$ cat config.mk
export PLATFORM = ihp-sg13g2
export DESIGN_NAME = boot_loader_flat
export DESIGN_NICKNAME = d
export VERILOG_FILES = /design/src/rtl/boot_loader_if.sv /design/src/rtl/boot_loader.sv /design/src/flat_wrapper.sv
export SDC_FILE = /design/constraint.sdc
export NUM_CORES = 1
export LEC_CHECK = 0
export BUFFER_PORTS_ARGS = -buffer_cell sg13g2_buf_2
export CORE_MARGIN = 20
export CORE_UTILIZATION = 56
export CTS_BUF_LIST = sg13g2_buf_8
export DETAILED_ROUTE_END_ITERATION = 12
export GPL_TIMING_DRIVEN = 1
export PLACE_DENSITY = 0.86
export SLEW_MARGIN = 5
export SYNTH_ARGS = -nofsm -noshare
export SYNTH_HDL_FRONTEND = slang
export SYNTH_SLANG_ARGS = --single-unit
$ cat constraint.sdc
create_clock -name romclk -period 4 [get_ports romclk]
set_input_delay 0.8 -clock romclk [delete_from_list [all_inputs] [get_ports romclk]]
set_output_delay 0.8 -clock romclk [all_outputs]
set_load 0.02 [all_outputs]
$ cat src/rtl/boot_loader_if.sv
// Boot copy bus bundle: ROM read port, RAM write port and CPU/status lines.
// No storage; pure signal grouping.
// master = boot_loader side, slave = memory/system side.
interface boot_loader_if #(
  parameter int RAM_AW = 12
);
  logic              rom_cs;
  logic              rom_we;
  logic [3:0]        rom_addr;
  logic [15:0]       rom_dout;
  logic              ram_cs;
  logic              ram_we;
  logic [RAM_AW-1:0] ram_addr;
  logic [15:0]       ram_din;
  logic              ram_ack;
  logic              cpu_hold;
  logic              boot_done;
  logic              boot_err;
  logic [15:0]       checksum;

  modport master (
    output rom_cs, rom_we, rom_addr,
    input  rom_dout,
    output ram_cs, ram_we, ram_addr, ram_din,
    input  ram_ack,
    output cpu_hold, boot_done, boot_err, checksum
  );

  modport slave (
    input  rom_cs, rom_we, rom_addr,
    output rom_dout,
    input  ram_cs, ram_we, ram_addr, ram_din,
    output ram_ack,
    input  cpu_hold, boot_done, boot_err, checksum
  );
endinterface

$ cat src/rtl/boot_loader.sv
// Boot copy sequencer: copies NWORDS ROM words into RAM, then releases the CPU.
// Latency: 2 cycles per word plus one IDLE cycle; each cycle of ram_ack low adds one.
// Backpressure: stalls in WR while ram_ack is low; TIMEOUT consecutive low edges -> sticky error.
module boot_loader #(
  parameter int NWORDS   = 16,
  parameter int RAM_AW   = 12,
  parameter int RAM_BASE = 0,
  parameter int TIMEOUT  = 15
) (
  input  logic          romclk,
  input  logic          rst,
  boot_loader_if.master bl
);

  localparam int WCW = (TIMEOUT > 1) ? $clog2(TIMEOUT) : 1;
  localparam logic [WCW-1:0]    C_WC_LAST  = WCW'(TIMEOUT - 1);
  localparam logic [WCW-1:0]    C_WC_ONE   = WCW'(1);
  localparam logic [3:0]        C_IDX_LAST = 4'(NWORDS - 1);
  localparam logic [RAM_AW-1:0] C_BASE     = RAM_AW'(RAM_BASE);

  typedef enum logic [2:0] {
    S_IDLE,
    S_RD,
    S_WR,
    S_DONE,
    S_ERR
  } state_t;

  state_t         r_state;
  state_t         w_state_nxt;
  logic [3:0]     r_idx;
  logic [15:0]    r_data;
  logic [WCW-1:0] r_waitcnt;
  logic [15:0]    r_checksum;

  logic w_rom_cs;
  logic w_ram_cs;
  logic w_last;
  logic w_expired;

  assign w_last    = (r_idx == C_IDX_LAST);
  assign w_expired = (r_waitcnt == C_WC_LAST);

  // State register; reset restarts the copy from word 0.
  always_ff @(posedge romclk or posedge rst) begin
    if (rst) r_state <= S_IDLE;
    else     r_state <= w_state_nxt;
  end

  // Next-state decode and select outputs; DONE/ERR are terminal.
  always_comb begin
    w_state_nxt = r_state;
    w_rom_cs    = 1'b0;
    w_ram_cs    = 1'b0;
    case (r_state)
      S_IDLE: w_state_nxt = S_RD;
      S_RD: begin
        w_rom_cs    = 1'b1;
        w_state_nxt = S_WR;
      end
      S_WR: begin
        w_ram_cs = 1'b1;
        if (bl.ram_ack)     w_state_nxt = w_last ? S_DONE : S_RD;
        else if (w_expired) w_state_nxt = S_ERR;
        else                w_state_nxt = S_WR;
      end
      S_DONE:  w_state_nxt = S_DONE;
      S_ERR:   w_state_nxt = S_ERR;
      default: w_state_nxt = S_IDLE;
    endcase
  end

  // Word index, data latch, stall counter and running checksum.
  always_ff @(posedge romclk or posedge rst) begin
    if (rst) begin
      r_idx      <= 4'd0;
      r_data     <= 16'h0000;
      r_waitcnt  <= '0;
      r_checksum <= 16'h0000;
    end else begin
      case (r_state)
        S_RD: begin
          r_data    <= bl.rom_dout;
          r_waitcnt <= '0;
        end
        S_WR: begin
          if (bl.ram_ack) begin
            r_checksum <= r_checksum + r_data;
            if (!w_last) r_idx <= r_idx + 4'd1;
          end else if (!w_expired) begin
            r_waitcnt <= r_waitcnt + C_WC_ONE;
          end
        end
        default: ;
      endcase
    end
  end

  // Outputs come only from registers or state decode, never from ram_ack/rom_dout.
  assign bl.rom_cs    = w_rom_cs;
  assign bl.rom_we    = 1'b0;
  assign bl.rom_addr  = r_idx;
  assign bl.ram_cs    = w_ram_cs;
  assign bl.ram_we    = w_ram_cs;
  assign bl.ram_addr  = C_BASE + RAM_AW'(r_idx);
  assign bl.ram_din   = r_data;
  assign bl.cpu_hold  = (r_state != S_DONE);
  assign bl.boot_done = (r_state == S_DONE);
  assign bl.boot_err  = (r_state == S_ERR);
  assign bl.checksum  = r_checksum;

endmodule

$ cat src/flat_wrapper.sv
// flat-port wrapper written by rule: the top's interface ports become plain ports
module boot_loader_flat 
#(
  parameter int NWORDS   = 16,
  parameter int RAM_AW   = 12,
  parameter int RAM_BASE = 0,
  parameter int TIMEOUT  = 15
)
  (romclk, rst, bl_rom_cs, bl_rom_we, bl_rom_addr, bl_rom_dout, bl_ram_cs, bl_ram_we, bl_ram_addr, bl_ram_din, bl_ram_ack, bl_cpu_hold, bl_boot_done, bl_boot_err, bl_checksum);
  boot_loader_if #(.RAM_AW(RAM_AW)) bl_i ();
  input  logic romclk;
  input  logic rst;
  output wire logic [$bits(bl_i.rom_cs)-1:0] bl_rom_cs;
  output wire logic [$bits(bl_i.rom_we)-1:0] bl_rom_we;
  output wire logic [$bits(bl_i.rom_addr)-1:0] bl_rom_addr;
  input wire logic [$bits(bl_i.rom_dout)-1:0] bl_rom_dout;
  output wire logic [$bits(bl_i.ram_cs)-1:0] bl_ram_cs;
  output wire logic [$bits(bl_i.ram_we)-1:0] bl_ram_we;
  output wire logic [$bits(bl_i.ram_addr)-1:0] bl_ram_addr;
  output wire logic [$bits(bl_i.ram_din)-1:0] bl_ram_din;
  input wire logic [$bits(bl_i.ram_ack)-1:0] bl_ram_ack;
  output wire logic [$bits(bl_i.cpu_hold)-1:0] bl_cpu_hold;
  output wire logic [$bits(bl_i.boot_done)-1:0] bl_boot_done;
  output wire logic [$bits(bl_i.boot_err)-1:0] bl_boot_err;
  output wire logic [$bits(bl_i.checksum)-1:0] bl_checksum;
  assign bl_rom_cs = bl_i.rom_cs;
  assign bl_rom_we = bl_i.rom_we;
  assign bl_rom_addr = bl_i.rom_addr;
  assign bl_i.rom_dout = bl_rom_dout;
  assign bl_ram_cs = bl_i.ram_cs;
  assign bl_ram_we = bl_i.ram_we;
  assign bl_ram_addr = bl_i.ram_addr;
  assign bl_ram_din = bl_i.ram_din;
  assign bl_i.ram_ack = bl_ram_ack;
  assign bl_cpu_hold = bl_i.cpu_hold;
  assign bl_boot_done = bl_i.boot_done;
  assign bl_boot_err = bl_i.boot_err;
  assign bl_checksum = bl_i.checksum;
  boot_loader #(.NWORDS(NWORDS), .RAM_AW(RAM_AW), .RAM_BASE(RAM_BASE), .TIMEOUT(TIMEOUT)) u_core (.romclk(romclk), .rst(rst), .bl(bl_i));
endmodule
# Yosys cells after proc, flatten, opt, wreduce, memory -nomap -nowiden

Index checks and enable logic that the tools add are counted.

Output and inout bits: 55
Bits of input ports: 19
Word-level logic and storage cells: 32
Bits in registers: 43

Multiplexer cells: 9
Reduce and logical (&&, ||, !) cells: 5
Bitwise gates (word level): 1
Add/subtract/negate cells: 3
Equal/unequal tests: 9

Operators by type and width:

| cell                  | count |
|---|---|
| $add A16 B16 Y16      | 1 |
| $pmux W3 S5           | 1 |
| $add A4 B1 Y4 const B | 2 |
| $eq A4 B4 Y1 const B  | 2 |
| $mux W4               | 2 |
| $pmux W4 S2           | 1 |
| $eq A3 B2 Y1 const B  | 2 |
| $mux W3               | 2 |
| $reduce_and A3 Y1     | 2 |
| $ne A2 B2 Y1 const B  | 2 |
| $eq A3 B1 Y1 const B  | 1 |
| $eq A3 B3 Y1 const B  | 1 |
| $logic_not A3 Y1      | 1 |
| $ne A3 B2 Y1 const B  | 1 |
| $mux W1               | 2 |
| $mux W2               | 1 |
| $reduce_and A2 Y1     | 1 |
| $reduce_bool A2 Y1    | 1 |
| $not A1 Y1            | 1 |

# Logic depth before layout (Yosys ltp)

Gate-level depths: netlist of the first run.

Word-level depth: 4
Gate-level depth with buffers: 13

# Worst setup path after synthesis of the first run

OpenSTA, ideal clock, no wires.

Path type: register to register
Start: reg u_core.r_data[2], in the netlist u_core.bl.ram_din[2]
End: reg u_core.r_checksum[15], in the netlist u_core.bl.checksum[15]
Path slack: 2.116 ns
Clock period less this slack: 1.884 ns
Stages on the path, launching flop included: 14
Library setup time: 0.129 ns
Arrival: 1.755 ns
Path through: dfrbpq_1 -> buf_8 -> o21ai_1 -> inv_4 -> a221oi_1 -> o21ai_1 -> a22oi_1 -> nand3b_1 -> nand3b_1 -> a221oi_1 -> nor3_2 -> or2_1 -> a221oi_1 -> xnor2_1

Cells in the longest elaborated chain, start to end: 1

RTL lines:

| item                   | RTL line          | source |
|---|---|---|
| start, declared        | boot_loader.sv:32 | `logic [15:0] r_data;` |
| start signal, assigned | boot_loader.sv:83 | `r_data <= bl.rom_dout;` |
| $add A16 B16 Y16       | boot_loader.sv:88 | `r_checksum <= r_checksum + r_data;` |
| end signal, assigned   | boot_loader.sv:88 |  |
| end, declared          | boot_loader.sv:34 | `logic [15:0] r_checksum;` |

Every way passes these cells.
A chain may end at the register's enable or synchronous reset.

# Final worst setup path of the first run

Ends and elaborated chain as after synthesis.

==> reports/results.tsv, run 1 <==
stage	metric	value	unit
floorplan	start_util	58.9	%
floorplan	die_x	127	um
yosys	synth_area	4250	um^2
power	p_per_area	432	nW/um^2
global_route	grt_overflow_total	0	
floorplan	rows	22	
cells_and_area	area_growth	18.7	%
global_route	grt_usage	7.08	%
clock_network	cts_made_buffers	9	
hold_path	hp-class	register to register	
drt	drt_pass1_iterations	4	
sta	finalHoldViolCount	0	
floorplan	taps	0	
clock_network	clock_latency	0.17	ns
yosys	syn_area_per_cell	16.8	um^2
sta	fin_crit	2.13	ns
run_status	outcome	complete, no violations	
sta	fin_worst_skew	0.00171	ns
clock_network	htree_levels	3	
place	post-place-ws	1.92	ns
yosys	ys_seq_area_share	49.5	%
sta	drv_fanout	0	
clock_network	cts_tree	built	
drt	wl_metal2	4370	um
drt	via_per_inst	5.51	
drt	wl_per_cell	24.1	um
sta	timing.final.ws_setup	1.87	ns
floorplan	core_area	7220	um^2
setup_path	crit_required	4.04	ns
drt	drc	0	
setup_path	critPathLaunchType	register	
yosys	ys_ff_latch	43	
yosys	yosysWarnings	1	
floorplan	pin_count	74	
clock_network	cts.repair.resized	0	
drt	vias	1824	
clock_network	root_buffer	buf_8	
place	io_buffers	64	
drt	final_antenna_net_count	0	
power	peakVddDrop	0.00477	V
flow_run	maxCapViolations	0	
drt	routed.top_layer	Metal4	
setup_path	cp.arrival	2.17	ns
clock_network	cts_hold_buf	0	
clock_network	cts_setup_buffers	0	
power	p_leak	168	nW
clock_network	clkTransAtPathRegs	0.03	ns
global_route	grt_max_degree	9	
floorplan	die_area	16200	um^2
setup_path	crit_fanout	6	
cells_and_area	regArea	2110	um^2
sta	finalSetupTns	0	ns
drt	routed_wl	7970	um
yosys	yosysUniqueCellTypes	32	
cells_and_area	multi_input_area	1900	um^2
sta	final-setup-viol-count	0	
global_route	antenna_found_initial	0	
cells_and_area	fillerInstances	346	
sta	tightest_slew	0.456	ns
drt	metal4WireLength	139	um
sta	maxSlewHeadroom	81.8	%
clock_network	cts.sinks	43	
global_route	grt_pass1_wl	12400	um
place	place_hpwl	6340	um
sta	fin_crit_sh	53.2	%
sta	grt_setup_unrepaired	no	
cells_and_area	n_antenna_cell	0	
sta	drv_slew	0	
drt	drt_iter0_drc	103	
floorplan	die_h	127	um
clock_network	clock_tree.buffer_depth	2	
global_route	grt_pass1_vias	1900	
setup_path	end_kind	register	
place	place_congestion	0.512	
setup_path	path_class	register to register	
sta	timing.fmax	0.470	GHz
drt	wl_metal3	3460	um
cells_and_area	layout-drive-gt1-share	23.9	%
cells_and_area	fin_nets	347	
yosys	synthCells	253	
cell usage in the layout (no fill, tap or decap), drive strengths merged, types with 5 or more instances in the layout:
cell	n
a21oi	12
a221oi	6
and2	6
buf	84
dfrbpq	43
inv	18
mux2	15
nand2	29
nand2b	5
nand3	5
nor2	23
nor3	8
o21ai	16
tielo	9
xnor2	13
xor2	17
logic make-up (layout without fill, tap and decap cells):
logic type                count (synthesis)  count (layout)  synth area share (%)
buffers and inverters                    32             102                  5.59
and+or+nand+nor                          92              92                  18.4
muxes                                    15              15                  6.44
AOI/OAI and AO/OA                        40              40                  9.68
xor gates and xnor gates                 30              30                  10.2
DFF                                      43              43                  49.5
other                                     1               9                 0.171
per-layer routing:
metal	up-vias	GRT usage [%]
Metal1	1016	-
Metal2	784	18.2
Metal3	24	11.0
Metal4	0	0
Metal5	-	0
cell usage after synthesis, drive strengths merged:
library cell,number,share of area [%]
mux2,15,6.4
nand4,2,0.51
tielo,1,0.17
nor3,8,1.9
or3,1,0.34
o21ai,16,3.4
inv,13,1.8
and3,1,0.30
nand3b,3,0.90
buf,19,3.8
a21o,3,0.90
nand2b,5,1.1
nand3,5,1.1
or2,4,0.90
a221oi,6,2.0
and2,6,1.3
dfrbpq,43,50
nor2b,4,0.85
nand2,29,4.9
nor2,23,4.0
a22oi,3,0.76
xor2,17,5.8
a21oi,12,2.6
xnor2,13,4.4
and4,1,0.34
cell type report:
| class | instances | share of cell area (%) |
|---|---|---|
| clock buffers | 9 | 4.20 |
| clock inverters | 5 | 0.539 |
| inverters | 13 | 1.51 |
| multi-input cells | 177 | 37.7 |
| flip-flops and latches | 43 | 41.7 |
| tie cells | 9 | 1.29 |
| repair buffers | 75 | 13.1 |
path summary, 6_finish.rpt:
| path | slack (ns) | cells after the start | from | to |
|---|---|---|---|---|
| setup / recovery | 1.87 | 13 | u_core.bl.ram_din[2] | u_core.bl.checksum[15] |
| max in group asynchronous | 2.56 | 4 | rst | u_core.bl.checksum[13] |
| hold reg to reg | 0.28 | 1 | u_core.bl.checksum[15] | u_core.bl.checksum[15] |
| min in group asynchronous | 0.90 | 2 | rst | u_core.bl.ram_din[4] |
| hold / removal | 0.28 | 1 | u_core.bl.checksum[15] | u_core.bl.checksum[15] |
| setup reg to reg | 1.87 | 13 | u_core.bl.ram_din[2] | u_core.bl.checksum[15] |
critical path, cell delays in order, from the launching register on:
cell and delay (ns):
dfrbpq_1 0.19, buf_1 0.13, a22oi_1 0.11, o21ai_1 0.12, a221oi_1 0.16, o21ai_1 0.11
a22oi_1 0.13, nand3b_1 0.11, nand3b_1 0.16, a221oi_1 0.26, nor3_2 0.09, or2_1 0.12
a221oi_1 0.17, xnor2_1 0.12
metrics by stage:
stage	hold WS (ns)	instance area [um^2]	std cells	util [%]	power (mW)
2_1_floorplan	0.308	4310	261	-	1.64
3_3_place_gp	0.271	4810	317	66.6	1.89
3_5_place_dp	0.277	4810	317	66.6	1.91
4_1_cts	0.286	5050	331	69.9	2.20
5_1_grt	0.294	5050	331	69.9	2.32
6_report	0.280	5050	331	69.9	2.18
power by group:
group	switching, mW	total, mW	internal, mW
sequential	0.167	1.02	0.858
clock	0.108	0.277	0.169
combinational	0.471	0.883	0.412
sequential cells by signal, indices dropped and copies added (netlist names):
signal / cells
u_core.bl.checksum: 16
u_core.r_waitcnt: 4
u_core.bl.rom_addr: 4
u_core.r_state: 3
u_core.bl.ram_din: 16
Power figures use the tool's default switching activity.
==> run 2, diff against run 1 <==
Settings changed: ABC_AREA set to 1, CORE_UTILIZATION 56 to 49, PLACE_DENSITY 0.86 to 0.8.
Clock period 4 ns to 1.8 ns, I/O delays scaled along.
==> reports/results.tsv, run 2 <==
stage	metric	value	unit	change
floorplan	taps	0		unchanged
cells_and_area	n_antenna_cell	0		unchanged
floorplan	die_area	17500	um^2	+8.5%
setup_path	path_class	register to register		
setup_path	cp.arrival	1.83	ns	-0.34 ns
yosys	yosysTopAreaCellShare	50.3	%	+0.77 points
yosys	yosysWarnings	1		unchanged
clock_network	root_buffer	buf_8		
global_route	grt_max_degree	9		unchanged
drt	final_antenna_net_count	0		unchanged
clock_network	clock_latency	0.17	ns	about the same
hold_path	hp-class	register to register		
setup_path	crit_required	1.85	ns	-2.19 ns
power	p_leak	203	nW	+20%
yosys	ys_seq_area_share	50.3	%	+0.77 points
global_route	antenna_found_initial	0		unchanged
drt	drt_pass1_iterations	4		unchanged
sta	drv_slew	0		unchanged
power	peakVddDrop	0.00775	V	+63%
yosys	synth_ff_type	dfrbpq_1		
clock_network	clock_tree.buffer_depth	2		unchanged
cells_and_area	final_common_cell	buf_2		
floorplan	start_util	52.3	%	-6.6 points
yosys	synth.area.top_cells	dfrbpq_1 (50%), nand2_1 (7.6%), a21oi_1 (5.8%)		
cells_and_area	multi_input_area	1760	um^2	-7.7%
yosys	synthTopCellsByCount	nand2_1 (44), dfrbpq_1 (43), inv_1 (34)		
yosys	ys_ff_latch	43		unchanged
flow_run	maxCapViolations	0		unchanged
cells_and_area	layout-drive-gt1-share	25.0	%	+1.1 points
yosys	syn_area_per_cell	15.3	um^2	-9.1%
clock_network	cts_tree	built		
setup_path	slowest_delay	0.21	ns	-0.05 ns
setup_path	crit_fanout	4		-2
sta	fin_crit	1.78	ns	-0.350 ns
yosys	synth_area	4190	um^2	-1.5%
cells_and_area	post-route-util	65.6	%	-4.3 points
sta	finalHoldViolCount	0		unchanged
cells_and_area	regArea	2120	um^2	+0.43%
drt	routed_wl	8210	um	+3.0%
place	io_buffers	64		unchanged
global_route	grt_usage	6.60	%	-0.48 points
cells_and_area	area_growth	25.5	%	
place	placed_cells_incl_taps	345		+8.8%
setup_path	end_kind	register		
floorplan	die_h	132	um	+4.2%
setup_path	critical-path-top-delay-family	simple AND/OR/NAND/NOR gates		
floorplan	die_x	132	um	+4.2%
yosys	yosysUniqueCellTypes	24		-25%
setup_path	crit_slowest_cell	dfrbpq_2		
yosys	yosysMostFrequentCell	nand2_1		
floorplan	rows	23		+4.5%
sta	fin_crit_sh	98.8	%	+46 points
setup_path	crit_buf_inv	0		-1
drt	drc	0		unchanged
drt	drt_iter0_drc	121		+17%
yosys	synthCells	274		+8.3%
clock_network	cts_made_buffers	9		unchanged
drt	via_per_inst	5.19		-5.8%
global_route	grt_pass1_wl	12700	um	+2.4%
setup_path	crit_top_cell	nand2_2		
floorplan	core_area	8010	um^2	+11%
cells_and_area	fin_nets	400		+15%
cells_and_area	final_cell_mix	buf_2 (65), nand2_1 (42), buf_1 (42)		
clock_network	clkTransAtPathRegs	0.03	ns	about the same
cells_and_area	instances_no_fill	384		+16%
sta	drv_fanout	0		unchanged
place	place_hpwl	6500	um	+2.6%
sta	final-setup-viol-count	0		unchanged
cells_and_area	fillerInstances	413		+19%
power	p_per_area	987	nW/um^2	+130%
yosys	synth_top_area_cell	dfrbpq_1		
sta	tightest_slew	0.217	ns	-0.239 ns
clock_network	cts.sinks	43		unchanged
drt	vias	1993		+9.3%
run_status	outcome	complete, no violations		
global_route	grt_overflow_total	0		unchanged
drt	wl_per_cell	21.4	um	-11%
floorplan	pin_count	74		unchanged
global_route	grt_pass1_vias	2005		+5.5%
sta	timing.fmax	0.563	GHz	+20%
setup_path	critPathLaunchType	register		
sta	maxSlewHeadroom	91.4	%	+9.5 points
place	place_congestion	0.537		+4.8%
sta	fin_worst_skew	0.00265	ns	+0.000942 ns
clock_network	htree_levels	3		unchanged
sta	grt_setup_unrepaired	yes		
setup_path	crit_chain	nor2_2 > o21ai_1 > nand2_1 > nand2_2 > nand2_2 > nand2_2 > nand2_2 > nand2_2 > nand2_2 > nand3_1 > nand3_1 > nand2_2 > nand3_1 > nand2_2 > nand3_1 > nand2_2 > nand3_1 > nand2_1 > nand2_1 > nand2_1 > nand3_1 > nand2_1		
-- run 2: repair_timing --
| item | CTS | global route |
|---|---|---|
| endpoints found under the setup margin | 2 | 6 |
| setup buffers | 16 | 11 |
| gates cloned | 0 | 0 |
| resized for setup | 0 | 8 |
| hold buffers | 0 | 0 |
| pin swaps | 2 | 3 |
-- run 2: worst paths after layout --
check	from	end	slack, ns	depth (start not counted)
max	u_core.bl.checksum[1]	u_core.bl.checksum[15]	0.02	22
min	u_core.bl.rom_addr[1]	u_core.bl.rom_addr[1]	0.31	1
max reg2reg	u_core.bl.checksum[1]	u_core.bl.checksum[15]	0.02	22
min reg2reg	u_core.bl.rom_addr[1]	u_core.bl.rom_addr[1]	0.31	1
max in group asynchronous	rst	u_core.bl.ram_din[7]	0.84	4
min in group asynchronous	rst	u_core.bl.ram_din[4]	0.54	2
-- run 2: kinds of logic after synthesis --
family | count (synthesis) | synth area share [%]
AOI/OAI and AO/OA | 38 | 8.53
xor gates and xnor gates | 22 | 7.62
buffers and inverters | 53 | 7.88
DFF | 43 | 50.3
muxes | 9 | 3.94
other | 1 | 0.173
and+or+nand+nor | 108 | 21.6
-- run 2: area by class of cell --
type	instances	share of cell area, %
Clock buffer	9	4.04
Clock inverter	5	0.518
Inverter	34	3.52
Multi-Input combinational cell	177	33.4
Sequential cell	43	40.2
Tie cell	9	1.24
Timing Repair Buffer	107	17.0
-- run 2: worst register-to-register path: cells and delay by family, from the launching register on --
family	cells	stage delay, ns
DFF	1	0.21
AOI/OAI and AO/OA	1	0.11
and+or+nand+nor	21	1.35
-- run 2: stage by stage --
step                setup TNS, ns  power, mW  instance area (um^2)  setup slack (ns)  hold slack [ns]
floorplan                       0       3.68                  4250            0.0665            0.279
global placement                0       4.27                  4820            0.0612            0.289
detailed placement        -0.0793       4.35                  4820           -0.0481            0.298
CTS                             0       5.14                  5170            0.0118            0.318
global route               -0.500       5.55                  5260            -0.145            0.327
finish                          0       5.19                  5260            0.0224            0.312
-- run 2: routing by layer --
layer   routed length (um)  vias up  track usage [%]
Metal5                   0        -                0
Metal4                 205        0                0
Metal3                3390       27             9.68
Metal2                4610      875             17.8
Metal1                   -     1091                -
-- run 2: report_power, final --
part           internal (mW)  switching, mW
Sequential              1.91          0.243
Clock                  0.376          0.249
Combinational           1.09           1.32
